<file path="src/rtl/cpu_types_pkg.sv">
// Shared datapath types and the memory-stage state encoding.
package cpu_types_pkg;

    typedef logic [31:0] word_t;
    typedef logic [4:0]  regbits_t;

    typedef enum logic [1:0] {
        IDLE   = 2'd0,
        ACCESS = 2'd1,
        HALTED = 2'd2
    } mem_state_t;

endpackage

</file>
<file path="src/rtl/mem_stage_llsc_link.sv">
// Load-linked / store-conditional link register (valid + address).
// Compiled only when MEM_STAGE_LLSC_EN is defined.
`ifdef MEM_STAGE_LLSC_EN
module llsc_link
    import cpu_types_pkg::*;
(
    input  logic  CLK,
    input  logic  RST,
    input  logic  set_link,
    input  word_t set_addr,
    input  logic  store_done,
    input  word_t store_addr,
    output logic  link_valid,
    output word_t link_addr
);

    // A completed ll arms the link; any completed store to the linked word disarms it.
    always_ff @(posedge CLK or posedge RST) begin
        if (RST) begin
            link_valid <= 1'b0;
            link_addr  <= 32'd0;
        end else if (set_link) begin
            link_valid <= 1'b1;
            link_addr  <= set_addr;
        end else if (store_done && link_valid && (store_addr == link_addr)) begin
            link_valid <= 1'b0;
        end
    end

endmodule
`endif

</file>
<file path="src/rtl/mem_stage.sv">
// Pipeline MEM stage: single-outstanding data-cache access FSM with stall.
// Optional LL/SC link support is enabled by defining MEM_STAGE_LLSC_EN.
module mem_stage
    import cpu_types_pkg::*;
(
    input  logic     CLK,
    input  logic     RST,
    input  logic     ex_valid,
    input  word_t    ex_aluOut,
    input  word_t    ex_rdat2,
    input  regbits_t ex_wsel,
    input  logic     ex_regWEN,
    input  logic     ex_MemToReg,
    input  logic     ex_dMemREN,
    input  logic     ex_dMemWEN,
    input  logic     ex_Halt,
    input  word_t    ex_pcplus4,
    input  logic     ex_ll,
    input  logic     ex_sc,
    input  logic     flush,
    output logic     dmemREN,
    output logic     dmemWEN,
    output word_t    dmemaddr,
    output word_t    dmemstore,
    input  logic     dhit,
    input  word_t    dmemload,
    output logic     stall,
    output logic     wb_valid,
    output word_t    wb_wdat,
    output regbits_t wb_wsel,
    output logic     wb_regWEN,
    output word_t    wb_pcplus4,
    output logic     wb_halt
);

    mem_state_t state;
    word_t      req_addr, req_data, req_pcplus4;
    regbits_t   req_wsel;
    logic       req_regwen, req_ren, req_wen, req_sc;
    logic       accept_s, is_rd_s, is_wr_s, mem_op_s, sc_pass_s, sc_fail_s;
    logic       unused_s;

    // Write-back source is chosen from the op type, so MemToReg carries no extra information here.
    assign unused_s = ex_MemToReg;
    assign accept_s = (state == IDLE) && ex_valid && !flush;

`ifdef MEM_STAGE_LLSC_EN
    logic  link_valid, req_ll;
    word_t link_addr;

    assign sc_pass_s = ex_sc && link_valid && (link_addr == ex_aluOut);
    assign sc_fail_s = ex_sc && !sc_pass_s;

    llsc_link u_llsc_link (
        .CLK        (CLK),
        .RST        (RST),
        .set_link   ((state == ACCESS) && dhit && req_ren && req_ll),
        .set_addr   (req_addr),
        .store_done ((state == ACCESS) && dhit && req_wen),
        .store_addr (req_addr),
        .link_valid (link_valid),
        .link_addr  (link_addr)
    );
`else
    assign sc_pass_s = 1'b0;
    assign sc_fail_s = 1'b0;
`endif

    // A failed sc turns into a plain ALU-style completion with no memory traffic.
    assign is_rd_s  = ex_dMemREN || ex_ll;
    assign is_wr_s  = !is_rd_s && (ex_dMemWEN || ex_sc) && !sc_fail_s;
    assign mem_op_s = is_rd_s || is_wr_s;

    assign dmemREN   = (state == ACCESS) && req_ren;
    assign dmemWEN   = (state == ACCESS) && req_wen;
    assign dmemaddr  = req_addr;
    assign dmemstore = req_data;

    // Stall is combinational so upstream freezes in the same cycle a memory op is offered.
    always_comb begin
        stall = 1'b0;
        case (state)
            IDLE:    stall = accept_s && !ex_Halt && mem_op_s;
            ACCESS:  stall = !dhit;
            HALTED:  stall = 1'b1;
            default: stall = 1'b0;
        endcase
    end

    // State, request capture and MEM/WB register update.
    always_ff @(posedge CLK or posedge RST) begin
        if (RST) begin
            state       <= IDLE;
            req_addr    <= 32'd0;
            req_data    <= 32'd0;
            req_pcplus4 <= 32'd0;
            req_wsel    <= 5'd0;
            req_regwen  <= 1'b0;
            req_ren     <= 1'b0;
            req_wen     <= 1'b0;
            req_sc      <= 1'b0;
`ifdef MEM_STAGE_LLSC_EN
            req_ll      <= 1'b0;
`endif
            wb_valid    <= 1'b0;
            wb_wdat     <= 32'd0;
            wb_wsel     <= 5'd0;
            wb_regWEN   <= 1'b0;
            wb_pcplus4  <= 32'd0;
            wb_halt     <= 1'b0;
        end else begin
            case (state)
                IDLE: begin
                    if (!accept_s) begin
                        wb_valid <= 1'b0;
                    end else if (ex_Halt) begin
                        wb_valid   <= 1'b1;
                        wb_wdat    <= ex_aluOut;
                        wb_wsel    <= ex_wsel;
                        wb_regWEN  <= ex_regWEN;
                        wb_pcplus4 <= ex_pcplus4;
                        wb_halt    <= 1'b1;
                        state      <= HALTED;
                    end else if (mem_op_s) begin
                        req_addr    <= ex_aluOut;
                        req_data    <= ex_rdat2;
                        req_pcplus4 <= ex_pcplus4;
                        req_wsel    <= ex_wsel;
                        req_regwen  <= ex_regWEN;
                        req_ren     <= is_rd_s;
                        req_wen     <= is_wr_s;
                        req_sc      <= sc_pass_s;
`ifdef MEM_STAGE_LLSC_EN
                        req_ll      <= ex_ll;
`endif
                        wb_valid    <= 1'b0;
                        state       <= ACCESS;
                    end else begin
                        wb_valid   <= 1'b1;
                        wb_wdat    <= sc_fail_s ? 32'd0 : ex_aluOut;
                        wb_wsel    <= ex_wsel;
                        wb_regWEN  <= ex_regWEN;
                        wb_pcplus4 <= ex_pcplus4;
                    end
                end
                ACCESS: begin
                    if (dhit) begin
                        wb_valid   <= 1'b1;
                        wb_wdat    <= req_ren ? dmemload : (req_sc ? 32'd1 : req_addr);
                        wb_wsel    <= req_wsel;
                        wb_regWEN  <= req_regwen;
                        wb_pcplus4 <= req_pcplus4;
                        state      <= IDLE;
                    end else begin
                        wb_valid <= 1'b0;
                    end
                end
                HALTED: begin
                    wb_valid <= 1'b0;
                end
                default: begin
                    wb_valid <= 1'b0;
                    state    <= IDLE;
                end
            endcase
        end
    end

endmodule
</file>
<file path="config.mk">
export PLATFORM = ihp-sg13g2
export DESIGN_NAME = mem_stage
export DESIGN_NICKNAME = d
export VERILOG_FILES = /design/src/rtl/cpu_types_pkg.sv /design/src/rtl/mem_stage_llsc_link.sv /design/src/rtl/mem_stage.sv
export SDC_FILE = /design/constraint.sdc
export NUM_CORES = 1
export LEC_CHECK = 0
export BUFFER_PORTS_ARGS = -buffer_cell sg13g2_buf_2
export CAP_MARGIN = 10
export CORE_MARGIN = 20
export CORE_UTILIZATION = 30
export CTS_CLUSTER_DIAMETER = 80
export DETAILED_ROUTE_END_ITERATION = 10
export GPL_TIMING_DRIVEN = 1
export SYNTH_ARGS = -nofsm -noshare
export SYNTH_HDL_FRONTEND = slang
export SYNTH_SLANG_ARGS = --single-unit
</file>
<file path="constraint.sdc">
create_clock -name CLK -period 5.4 [get_ports CLK]
set_input_delay 1.08 -clock CLK [delete_from_list [all_inputs] [get_ports CLK]]
set_output_delay 1.08 -clock CLK [all_outputs]
set_load 0.05 [all_outputs]
</file>
======== Word-level counts from Yosys, hierarchy flattened ========
Index checks and enable logic that the tools add are counted.
operators by class
  bitwise gates (word level) .............. 2
  add/sub/neg operators ................... 0
  multiplexer cells ....................... 32
  divide/modulo/power cells ............... 0
  $lt $le $gt $ge ......................... 0
  shift-type cells ........................ 0
  equality and inequality tests ........... 6
  reduce and logical (&&, ||, !) cells .... 20
  multiply operators ...................... 0
operators by type and width
  cell                  number
  $mux W32              9
  $pmux W32 S2          2
  $mux W5               4
  $reduce_and A4 Y1     3
  $pmux W5 S2           1
  $mux W1               8
  $mux W2               4
  $logic_and A1 B1 Y1   7
  $ne A3 B3 Y1 const B  2
  $pmux W2 S3           1
  $logic_not A1 Y1      4
  $ne A2 B2 Y1 const B  2
  $pmux W1 S2           2
  $logic_or A1 B1 Y1    3
  $pmux W1 S3           1
  $reduce_and A3 Y1     1
  $eq A2 B1 Y1 const B  1
  $eq A2 B2 Y1 const B  1
  $logic_not A2 Y1      1
  $not A1 Y1            2
  $reduce_bool A2 Y1    1
storage, ports and cells
  latch bits .............................. 0
  memories kept ........................... 0
  register bits after elaboration ......... 178
  input bits .............................. 145
  logic and storage cells ................. 74
  bits in read-only memories .............. 0
  output and inout port bits .............. 139
  RAM bits ................................ 0

======== Longest topological paths before layout ========
Gate-level depths: netlist of run 1.
  depth in word-level cells ............... 8
  gate-level depth with buffers ........... 8
  depth with buffers taken out ............ 4

======== Worst setup path after synthesis of run 1 ========
OpenSTA, ideal clock, no wires.
  kind .................................... input port to output port
  start point ............................. input flush
  end point ............................... output stall
  required time ........................... 4320 ps
  path slack .............................. 2563 ps
  stages .................................. 4
  path buffers ............................ 0
  data arrival time ....................... 1757 ps
  path through ............................ nand2b_1 nor3_1 nor2_1 o21ai_1
between the ends
  longest elaborated chain between the ends .. 5
RTL lines
  item                               RTL line         RTL
  from (decl)                        mem_stage.sv:20  input logic flush,
  $logic_not A1 Y1                   mem_stage.sv:45  assign accept_s = (state == IDLE) && ex_valid && !flush;
  $logic_and A1 B1 Y1                mem_stage.sv:45
  $logic_and A1 B1 Y1 (2 in series)  mem_stage.sv:83  IDLE: stall = accept_s && !ex_Halt && mem_op_s;
  $pmux W1 S3                        mem_stage.sv:82  case (state)
  to (decl)                          mem_stage.sv:27  output logic stall,
No other way between the ends.

======== Worst setup path in the final report of run 1 ========
  start point ............................. input ex_dMemREN
  end point ............................... output stall
between the ends
  longest elaborated chain between the ends .. 6
RTL lines
  item                     RTL line         RTL
  from (decl)              mem_stage.sv:14  input logic ex_dMemREN,
  $logic_or A1 B1 Y1 (*)   mem_stage.sv:70  assign is_rd_s = ex_dMemREN || ex_ll;
  $logic_not A1 Y1         mem_stage.sv:71  assign is_wr_s = !is_rd_s && (ex_dMemWEN || ex_sc) && !sc_fail_s;
  $logic_and A1 B1 Y1      mem_stage.sv:71
  $logic_or A1 B1 Y1 (*)   mem_stage.sv:72  assign mem_op_s = is_rd_s || is_wr_s;
  $logic_and A1 B1 Y1 (*)  mem_stage.sv:83
  $pmux W1 S3 (*)          mem_stage.sv:82
Every way passes the cells marked *; elsewhere a longest branch is shown, timed or not.

==> results.rst, run 1 <==
.. list-table::
   :header-rows: 1

   * - Metric
     - Value
   * - Leading cell type in the layout, fill and taps excluded
     - sg13g2_buf_2
   * - Antenna Violating Nets Remaining
     - 0
   * - Antenna violations before repair
     - 0
   * - Dpl hpwl
     - approximately 26,000 um
   * - Clock transition at the registers of the reported paths
     - approximately 30 ps
   * - Final min period
     - ~3000 ps
   * - Worst reg2reg setup slack
     - around 3400 ps
   * - Clock tree sinks
     - 178
   * - Setup repair after global routing missed its margin
     - no
   * - Global-route wire length before repair
     - roughly 48,000 um
   * - Master of the slowest instance on the critical path
     - sg13g2_nor4_2
   * - Cell Count Post-Placement
     - ~900
   * - Share of synthesized cell area in and, or, nand and nor gates
     - 0.0503
   * - Tightest Pin Transition
     - ~500 ps
   * - Commonest non-fill, non-tap cells in the layout
     - sg13g2_buf_2 (282), sg13g2_mux2_1 (211), sg13g2_dfrbpq_1 (178)
   * - Synth Cell Area
     - roughly 0.015 mm2
   * - Crit path DAT
     - ~1900 ps
   * - Cell-by-cell trace of the critical path
     - buf_2 -> nor4_2 -> nor3_1 -> nor2_1 -> o21ai_1 -> buf_2
   * - Compound-gate portion of the synthesized area
     - 0.0424
   * - Synth Area per Inst
     - between 20 and 30 um2
   * - Placeable core area
     - 0.0475 mm2
   * - Run status
     - finished with violations
   * - Crit Path Class
     - input port to output port
   * - PwrDens
     - 318 mW/mm2
   * - Number of DRC violations after detailed-routing iteration 0
     - 177
   * - Worst setup margin
     - approximately 2400 ps
   * - Number of cells traversed by the worst hold path
     - 1
   * - Via count
     - approximately 5,500
   * - Sink of the worst hold path
     - wb_halt
   * - Critical Path Start Type
     - input port
   * - Gates resized, CTS repair
     - 0
   * - Setup fix buffers added after clock tree synthesis
     - 0
   * - Die W
     - ~260 um
   * - Row count
     - 57
   * - Worst path buffer plus inverter count
     - 2
   * - Post-DP Area
     - between 0.015 and 0.02 mm2
   * - Initial core utilization
     - 0.308
   * - Reg-to-Reg Start
     - state[0]
   * - Number of H-tree levels
     - 5
   * - Cell at the root of the clock tree
     - sg13g2_buf_8
   * - Count of endpoints failing setup in the final report
     - 0
   * - Relative max-transition margin
     - 0.806
   * - I/O pin cnt
     - between 200 and 300
   * - Tapcells inserted
     - 0
   * - Static Leakage
     - slightly below 2000 nW
   * - DRC
     - 0
   * - Synth warnings
     - 1
   * - Final cell count without fillers
     - roughly 970
   * - GRT Residual Overflow
     - 0
   * - Maximum root-to-sink buffer count
     - 3
   * - Total power after layout
     - slightly below 6 mW
   * - Worst path top cell family by delay
     - simple AND/OR/NAND/NOR gates
   * - Wire per inst
     - approximately 34 um
   * - Synthesis-stage register bit count
     - 178
   * - Count of input and output buffers
     - between 200 and 300
   * - Total negative setup slack
     - 0 ps
   * - Reg-to-Reg End
     - wb_wdat[17]
   * - Synth top area share
     - 0.595
   * - Post-synthesis sequential area ratio
     - 0.595
   * - Parity-gate share of the synthesized area counting xor and xnor cells
     - 0
   * - Final core utilization
     - 0.393
   * - Launch point of the worst hold path
     - wb_halt
   * - Largest fanout of any net on the critical path
     - 4
   * - FF-to-FF path depth
     - 9
   * - Endpoint type of the worst setup path
     - output port
   * - Via count of the first global-routing pass
     - roughly 6,200
   * - Diodes inserted
     - 0
   * - Highest Clock Rate
     - approximately 340 MHz
   * - Final-report max-slew violation count
     - 0
   * - Fraction of final layout cells with drive strength greater than 1
     - 0.344
   * - Main combinational cell family by area after synthesis
     - multiplexers
   * - Quantity of hold-fixing buffers added after cts
     - 0
   * - Tightest hold margin
     - a little over 300 ps
   * - Syn-to-layout area delta
     - 27.3%
   * - Max VDD drop
     - 3.55 mV
   * - Final hold violation count
     - 0
   * - Synth Instances
     - 585
   * - Placer congestion estimate
     - about 0.58
   * - Failing checks
     - max-fanout violations
   * - Total nets after synthesis
     - 730
   * - Class of the worst hold path
     - register to register
   * - Top post-synthesis cells by area
     - sg13g2_dfrbpq_1 (60%), sg13g2_mux2_1 (26%), sg13g2_a21oi_1 (4.1%)
   * - Setup skew after layout
     - 5.76 ps
   * - CP max stage delay
     - just over 300 ps
   * - Fraction of synthesized area in multiplexers
     - 0.261
   * - Cell area after layout
     - 0.0186 mm2
   * - Clock insertion delay at the later pin of the skew report
     - 370 ps
   * - Drt via density
     - 5.72
   * - Max-capacitance violation count
     - 0
   * - Clock buffer count from CTS
     - between 40 and 50
   * - Crit path required time
     - 4320 ps
   * - CTS tree
     - built
   * - Most used cell along the critical path
     - sg13g2_buf_2
   * - Count of TritonRoute iterations in the first routing pass
     - 4
   * - Die Area
     - around 0.068 mm2
   * - Number of max-fanout violations in the final report
     - 1
   * - Post-layout net count
     - 1,102
   * - Die Span Y
     - roughly 260 um
   * - Dominant cell type by area after synthesis
     - sg13g2_dfrbpq_1
   * - Maximum number of pins on one net before global-route repair
     - 17
   * - Total GRT Usage
     - 0.0631
   * - Fraction of the cycle the final worst path needs
     - 0.548
   * - Post-synthesis cell type count
     - 20
   * - DP Worst Slack
     - ~2400 ps
   * - Aggregate routed wire length
     - 33,300 um
-- worst max-delay path by stage --
stage | from | to | depth (start not counted)
after global routing | ex_dMemREN | stall | 6
final | ex_dMemREN | stall | 6
after global placement | ex_dMemREN | stall | 6
after detailed placement | ex_dMemREN | stall | 6
after floorplan | RST | dmemaddr[0] | 1
after CTS | ex_dMemREN | stall | 6
-- per-layer routing --
layer / routed length, um / vias up / GRT usage
Metal2: 16700 / 2564 / 0.144
Metal5: 0 / - / 0
Metal1: - / 2951 / -
Metal4: 114 / 0 / 0
Metal3: 16500 / 28 / 0.111
-- layout make-up --
cell class,count,area (um2)
Fill cell,2898,28800
Sequential cell,178,8720
Multi-Input combinational cell,364,5190
Timing Repair Buffer,362,3140
Clock buffer,49,1500
Clock inverter,14,76.2
Inverter,2,10.9
-- report_power, final --
group	switching [mW]	total, mW	internal [mW]
sequential	0.210	2.80	2.59
combinational	1.14	1.80	0.653
clock	0.439	1.33	0.887
-- sequential cells by signal (all words and copies together) (netlist names), 2 cells and up --
register and flops:
req_wsel 5, req_pcplus4 32, wb_pcplus4 32, dmemstore 32, dmemaddr 32, wb_wdat 32
wb_wsel 5, state 2
-- kinds of logic (layout without fill, tap and decap cells) --
logic type	after synthesis	in the layout
muxes	211	211
AOI/OAI and AO/OA	68	68
and+or+nand+nor	85	85
buffers and inverters	43	427
DFF	178	178
-- synth_stat cells, drive strengths merged --
library cell	instances
nor2b	35
nor2	38
mux2	211
nor3	2
inv	2
nand2	1
a21oi	66
or2	1
and2	2
o21ai	1
buf	41
dfrbpq	178
nand2b	2
or4	2
nor4	2
a21o	1
-- worst register-to-register path: cells and delay by family (launching register included) --
kind | cells | stage delay, ps
AOI/OAI and AO/OA | 1 | 80
and+or+nand+nor | 2 | 330
buffers and inverters | 5 | 1130
muxes | 1 | 110
DFF | 1 | 240
(Power assumes the default switching activity.)
==> run 2: changes to the inputs <==
Settings changed: ABC_AREA from default to 1.
Clock period 5.4 ns to 2.8 ns, I/O delays scaled along.
==> results.rst, run 2 <==
.. list-table::
   :header-rows: 1

   * - Metric
     - Value
   * - Tapcells inserted
     - 0 (unchanged)
   * - Max-capacitance violation count
     - 0 (unchanged)
   * - Via count
     - 7,670 (+38%)
   * - Run status
     - finished with violations
   * - Final min period
     - around 2000 ps
   * - Die Area
     - 0.0742 mm2 (+9.0%)
   * - Synth Instances
     - 1,065 (+82%)
   * - Post-layout net count
     - 1,597 (+45%)
   * - Failing checks
     - max-fanout violations
   * - Wire length the detailed router placed on Metal2
     - 20,900 um (+25%)
   * - Cell Count Post-Placement
     - 1,401 (+55%)
   * - Count of endpoints failing setup in the final report
     - 0 (unchanged)
   * - Setup fix buffers added after clock tree synthesis
     - 0 (unchanged)
   * - Relative max-transition margin
     - 0.817 (+0.0105)
   * - Tightest Pin Transition
     - 460 ps (-26.4 ps)
   * - Die W
     - 272 um (+4.4%)
   * - Cell at the root of the clock tree
     - sg13g2_buf_8
   * - Global-route wire length before repair
     - 57,200 um (+18%)
   * - Post-synthesis sequential area ratio
     - 0.538 (-0.0572)
   * - Max VDD drop
     - 21.4 mV (+500%)
   * - Largest fanout of any net on the critical path
     - 8 (+4)
   * - Syn-to-layout area delta
     - 22.2%
   * - Maximum root-to-sink buffer count
     - 3 (unchanged)
   * - Crit path DAT
     - 1450 ps (-430 ps)
   * - Diodes inserted
     - 0 (unchanged)
   * - Number of inserted filler cells in the final layout
     - 3,448 (+19%)
   * - Most common cell in the synthesized netlist
     - sg13g2_nand2_1
   * - Highest Clock Rate
     - a little under 500 MHz
   * - Initial core utilization
     - 0.308 (-0.000380)
   * - Top post-synthesis cells by area
     - sg13g2_dfrbpq_1 (54%), sg13g2_nand2_1 (20%), sg13g2_o21ai_1 (7.7%)
   * - Antenna violations before repair
     - 0 (unchanged)
   * - Number of H-tree levels
     - 5 (unchanged)
   * - Maximum number of pins on one net before global-route repair
     - 17 (unchanged)
   * - CP max stage delay
     - 390 ps (+80 ps)
   * - Clock insertion delay at the later pin of the skew report
     - 370 ps (about the same)
   * - Critical Path Start Type
     - input port
   * - Total nets after synthesis
     - 1,210 (+66%)
   * - Endpoint type of the worst setup path
     - output port
   * - Clock buffer count from CTS
     - 49 (unchanged)
   * - Final hold violation count
     - 0 (unchanged)
   * - Synth Cell Area
     - 0.0162 mm2 (+11%)
   * - Aggregate routed wire length
     - 38,600 um (+16%)
   * - Fraction of final layout cells with drive strength greater than 1
     - 0.234 (-0.109)
   * - Antenna Violating Nets Remaining
     - 0 (unchanged)
   * - Synth warnings
     - 1 (unchanged)
   * - Setup skew after layout
     - 8.61 ps (+2.85 ps)
   * - Number of max-fanout violations in the final report
     - 1 (unchanged)
   * - Die Span Y
     - 272 um (+4.4%)
   * - Placeable core area
     - 0.0526 mm2 (+11%)
   * - Clock tree sinks
     - 178 (unchanged)
   * - Main synth FF type
     - sg13g2_dfrbpq_1
   * - CTS tree
     - built
   * - Metal4 wire len
     - 536 um (+370%)
   * - Gates resized, CTS repair
     - 0 (unchanged)
   * - I/O pin cnt
     - 284 (unchanged)
   * - Cell-by-cell trace of the critical path
     - buf_2 -> inv_1 -> nand2_2 -> inv_1 -> nand3_1 -> nand2_1 -> buf_2
   * - Synthesis-stage register bit count
     - 178 (unchanged)
   * - Placer congestion estimate
     - 0.524 (-9.0%)
   * - Number of DRC violations after detailed-routing iteration 0
     - 295 (+67%)
   * - Dpl hpwl
     - 31,400 um (+18%)
   * - GRT Residual Overflow
     - 0 (unchanged)
   * - Final-report max-slew violation count
     - 0 (unchanged)
   * - Leading cell type in the layout, fill and taps excluded
     - sg13g2_nand2_1
   * - DRC
     - 0 (unchanged)
   * - Dominant cell type by area after synthesis
     - sg13g2_dfrbpq_1
   * - Wire per inst
     - 26.4 um (-23%)
   * - Routed wire length on Metal3
     - 17,200 um (+4.2%)
   * - Crit Path Class
     - input port to output port
   * - Post-synthesis cell type count
     - 18 (-10%)
   * - Crit path required time
     - 2240 ps (-2080 ps)
   * - Clock transition at the registers of the reported paths
     - 30 ps (about the same)
   * - Master of the slowest instance on the critical path
     - sg13g2_nand3_1
   * - Class of the worst hold path
     - register to register
   * - Synth Area per Inst
     - 15.2 um2 (-39%)
   * - Row count
     - 60 (+5.3%)
   * - Commonest non-fill, non-tap cells in the layout
     - sg13g2_nand2_1 (449), sg13g2_buf_2 (286), sg13g2_dfrbpq_1 (178)
   * - PwrDens
     - 602 mW/mm2 (+89%)
   * - Via count of the first global-routing pass
     - 7,926 (+28%)
   * - Count of input and output buffers
     - 282 (unchanged)
   * - Total GRT Usage
     - 0.0674 (+0.00434)
   * - Total negative setup slack
     - 0 ps (unchanged)
   * - Synth top area share
     - 0.538 (-0.0572)
   * - Setup repair after global routing missed its margin
     - no
   * - Top cells by count, synth
     - sg13g2_nand2_1 (449), sg13g2_dfrbpq_1 (178), sg13g2_inv_1 (142)
   * - Fraction of the cycle the final worst path needs
     - 0.718
   * - Final cell count without fillers
     - 1,464 (+51%)
   * - Drt via density
     - 5.24 (-8.4%)
   * - Quantity of hold-fixing buffers added after cts
     - 0 (unchanged)
   * - Count of TritonRoute iterations in the first routing pass
     - 4 (unchanged)
   * - Static Leakage
     - 2150 nW (+11%)
[run 2: cell types whose count changed in the layout (fill, tap and decap cells not counted), moves of 3 or more]
cell,before,now
sg13g2_o21ai_1,1,137
sg13g2_mux2_1,211,0
sg13g2_nor2b_1,35,2
sg13g2_nor2_1,38,43
sg13g2_inv_2,0,3
sg13g2_buf_1,80,112
sg13g2_buf_2,282,286
sg13g2_inv_1,16,155
sg13g2_a21oi_1,66,40
sg13g2_nand2_1,1,449
[run 2: worst paths after layout]
path / startpoint / endpoint / slack [ps] / cells after the start
max in group asynchronous: RST / req_pcplus4[9] / 1500 / 5
min: wb_halt / wb_halt / 280 / 1
max: flush / stall / 790 / 7
min in group asynchronous: RST / state[0] / 480 / 2
min reg2reg: wb_halt / wb_halt / 280 / 1
max reg2reg: state[1] / wb_wdat[2] / 1130 / 10
[run 2: cells by family (layout without fill, tap and decap cells)]
| group | Yosys count | in the layout | share of synthesized area |
|---|---|---|---|
| simple gates | 504 | 504 | 0.228 |
| flops | 178 | 178 | 0.538 |
| buf+inv | 206 | 605 | 0.135 |
| compound gates | 177 | 177 | 0.0991 |
[run 2: cell type report]
cell class	instances	area [um2]	share of cell area
clock buffers	49	1500	0.0760
clock inverters	14	76.2	0.00385
inverters	144	789	0.0399
multi-input cells	681	5300	0.268
flip-flops and latches	178	8720	0.440
repair buffers	398	3410	0.172
[run 2: per-layer routing]
metal / vias to the layer above / part of all wire / track usage
Metal2: 3432 / 0.54 / 0.167
Metal1: 4158 / - / -
Metal5: - / 0 / 0
Metal3: 80 / 0.44 / 0.109
Metal4: 0 / 0.014 / 0
[run 2: critical path, delay by kind of cell]
kind                   cells  cell delay (ps)
buffers and inverters      4              340
AND/OR/NAND/NOR            3              560
[run 2: power by group]
part | internal [mW] | switching (mW) | total [mW]
combinational | 1.08 | 2.76 | 3.85
sequential | 5.07 | 0.431 | 5.50
clock | 1.71 | 0.853 | 2.57
[run 2: through the flow]
step | instance area [um2] | setup slack (ps) | hold WS (ps) | power (mW) | utilization
floorplan | 16200 | 494 | 264 | 8.36 | -
global placement | 18200 | 700 | 275 | 9.36 | 0.346
detailed placement | 18200 | 658 | 278 | 9.43 | 0.346
CTS | 19800 | 703 | 288 | 12.0 | 0.377
global route | 19800 | 618 | 295 | 12.5 | 0.377
finish | 19800 | 789 | 284 | 11.9 | 0.377
==> run 3: changes to the inputs <==
Clock period 2.8 ns to 2 ns, I/O delays scaled along.
==> results.rst, run 3 (synthesis results as in run 2) <==
.. list-table::
   :header-rows: 1

   * - Metric
     - Value
   * - Die Span Y
     - 272 um (unchanged)
   * - Largest fanout of any net on the critical path
     - 8 (unchanged)
   * - Diodes inserted
     - 0 (unchanged)
   * - GRT Residual Overflow
     - 0 (unchanged)
   * - Quantity of hold-fixing buffers added after cts
     - 0 (unchanged)
   * - Worst path top cell family by delay
     - buffers and inverters
   * - Endpoint type of the worst setup path
     - output port
   * - Highest Clock Rate
     - about 620 MHz
   * - Master of the slowest instance on the critical path
     - sg13g2_dfrbpq_1
   * - Die W
     - 272 um (unchanged)
   * - Antenna Violating Nets Remaining
     - 0 (unchanged)
   * - Gates resized, CTS repair
     - 0 (unchanged)
   * - Cell at the root of the clock tree
     - sg13g2_buf_8
   * - Number of cells traversed by the worst hold path
     - 2 (+1)
   * - Clock buffer count from CTS
     - 49 (unchanged)
   * - Leading cell type in the layout, fill and taps excluded
     - sg13g2_nand2_1
   * - Final-report max-slew violation count
     - 0 (unchanged)
   * - Maximum root-to-sink buffer count
     - 3 (unchanged)
   * - I/O pin cnt
     - 284 (unchanged)
   * - Clock insertion delay at the later pin of the skew report
     - 370 ps (about the same)
   * - Number of max-fanout violations in the final report
     - 1 (unchanged)
   * - Cell-by-cell trace of the critical path
     - nand2_2 -> inv_2 -> a21oi_1 -> nand2_1 -> buf_2
   * - Syn-to-layout area delta
     - 23.1%
   * - Reg-to-Reg End
     - wb_pcplus4[12]
   * - Number of DRC violations after detailed-routing iteration 0
     - 339 (+15%)
   * - Relative max-transition margin
     - 0.894 (+0.0774)
   * - Tightest hold margin
     - 204 ps (-80.0 ps)
   * - Max VDD drop
     - 13.1 mV (-39%)
   * - Initial core utilization
     - 0.308 (unchanged)
   * - Class of the worst hold path
     - input port to register
   * - Count of input and output buffers
     - 282 (unchanged)
   * - Row count
     - 60 (unchanged)
   * - Worst setup margin
     - 381 ps (-407 ps)
   * - Commonest non-fill, non-tap cells in the layout
     - sg13g2_nand2_1 (449), sg13g2_buf_2 (294), sg13g2_dfrbpq_1 (178)
   * - Run status
     - finished with violations
   * - Via count of the first global-routing pass
     - 8,066 (+1.8%)
   * - Post-layout net count
     - 1,609 (+0.75%)
   * - Setup fix buffers added after clock tree synthesis
     - 0 (unchanged)
   * - Total GRT Usage
     - 0.0686 (+0.00112)
   * - Number of H-tree levels
     - 5 (unchanged)
   * - Crit path DAT
     - 1220 ps (-230 ps)
   * - Count of TritonRoute iterations in the first routing pass
     - 4 (unchanged)
   * - Sink of the worst hold path
     - state[0]
   * - Clock tree sinks
     - 178 (unchanged)
   * - CP max stage delay
     - 240 ps (-150 ps)
   * - Crit path required time
     - 1600 ps (-640 ps)
   * - Launch point of the worst hold path
     - dhit
   * - DRC
     - 0 (unchanged)
   * - Critical Path Start Type
     - register
   * - Total negative setup slack
     - 0 ps (unchanged)
   * - Global-route wire length before repair
     - 58,000 um (+1.5%)
   * - Wire per inst
     - 26.5 um (+0.35%)
   * - Setup skew after layout
     - 5.81 ps (-2.80 ps)
   * - Dpl hpwl
     - 31,400 um (about the same)
   * - Tightest Pin Transition
     - 266 ps (-194 ps)
   * - Worst path buffer plus inverter count
     - 2 (-2)
   * - Count of endpoints failing setup in the final report
     - 0 (unchanged)
   * - Drt via density
     - 5.27 (+0.58%)
   * - Tapcells inserted
     - 0 (unchanged)
   * - Crit Path Class
     - register to output port
   * - Failing checks
     - max-fanout violations
   * - Fraction of the cycle the final worst path needs
     - 0.809
   * - Final hold violation count
     - 0 (unchanged)
   * - Die Area
     - 0.0742 mm2 (unchanged)
   * - Max-capacitance violation count
     - 0 (unchanged)
   * - FF-to-FF path depth
     - 10 (unchanged)
   * - Reg-to-Reg Start
     - state[1]
   * - CTS tree
     - built
   * - Final core utilization
     - 0.379 (+0.00290)
   * - Total power after layout
     - 16.8 mW (+41%)
   * - PwrDens
     - 842 mW/mm2 (+40%)
   * - Clock transition at the registers of the reported paths
     - 30 ps (about the same)
   * - Placer congestion estimate
     - 0.534 (+1.9%)
   * - Fraction of final layout cells with drive strength greater than 1
     - 0.241 (+0.00623)
   * - Aggregate routed wire length
     - 39,100 um (+1.2%)
   * - Via count
     - 7,778 (+1.4%)
   * - Static Leakage
     - 2140 nW (-0.28%)
   * - Setup repair after global routing missed its margin
     - no
   * - DP Worst Slack
     - 325 ps (-333 ps)
   * - Worst reg2reg setup slack
     - 630 ps (-500 ps)
   * - Placeable core area
     - 0.0526 mm2 (unchanged)
   * - Final min period
     - between 1500 and 2000 ps
   * - Number of inserted filler cells in the final layout
     - 3,440 (-0.23%)
   * - Antenna violations before repair
     - 0 (unchanged)
   * - Maximum number of pins on one net before global-route repair
     - 17 (unchanged)
==> run 3: changes by cell type in the layout (fill, tap and decap cells not counted), sizes merged <==
cell and change:
buf +12
==> run 3: per-stage QoR <==
| step | instance area (um2) | std cells |
|---|---|---|
| after global placement | 18400 | 1413 |
| after global routing | 19900 | 1476 |
| final | 19900 | 1476 |
| after floorplan | 16200 | 1065 |
| after detailed placement | 18400 | 1413 |
| after CTS | 19900 | 1476 |
==> run 3: worst register-to-register path, stage delays in order, from the launching register on <==
cell and delay (ps):
sg13g2_dfrbpq_1 230, sg13g2_inv_2 50, sg13g2_nand2_2 70, sg13g2_buf_1 170, sg13g2_buf_1 160, sg13g2_buf_1 150, sg13g2_buf_1 180, sg13g2_nor2_1 60
sg13g2_a21oi_1 70, sg13g2_nand2_1 70, sg13g2_nand2_1 50
==> run 3: how the worst max path moves through the flow <==
stage	start	endpoint	slack [ps]	cells after the start
CTS	state[0]	stall	300	5
floorplan	ex_dMemWEN	stall	500	7
detailed placement	ex_dMemWEN	dmemaddr[20]	330	9
global placement	ex_dMemWEN	dmemaddr[20]	370	9
global route	state[0]	stall	220	5
finish	state[0]	stall	380	5
==> run 3: final cells by class <==
class / count / area, um2 / share of cell area
inverters: 144 / 793 / 0.0397
clock buffers: 49 / 1500 / 0.0754
flip-flops and latches: 178 / 8720 / 0.437
repair buffers: 410 / 3560 / 0.178
clock inverters: 14 / 76.2 / 0.00382
multi-input cells: 681 / 5300 / 0.266
==> run 3: per-layer routing <==
layer	part of all wire	wire length [um]	vias up	GRT usage
Metal3	0.44	17000	74	0.109
Metal5	0	0	-	0
Metal4	0.0097	379	0	0
Metal2	0.55	21700	3509	0.172
Metal1	-	-	4195	-
==> run 3: power by group <==
group	total (mW)	internal, mW	switching [mW]
Clock	3.61	2.39	1.21
Combinational	5.47	1.57	3.90
Sequential	7.71	7.10	0.609
Total	16.8	11.1	5.72
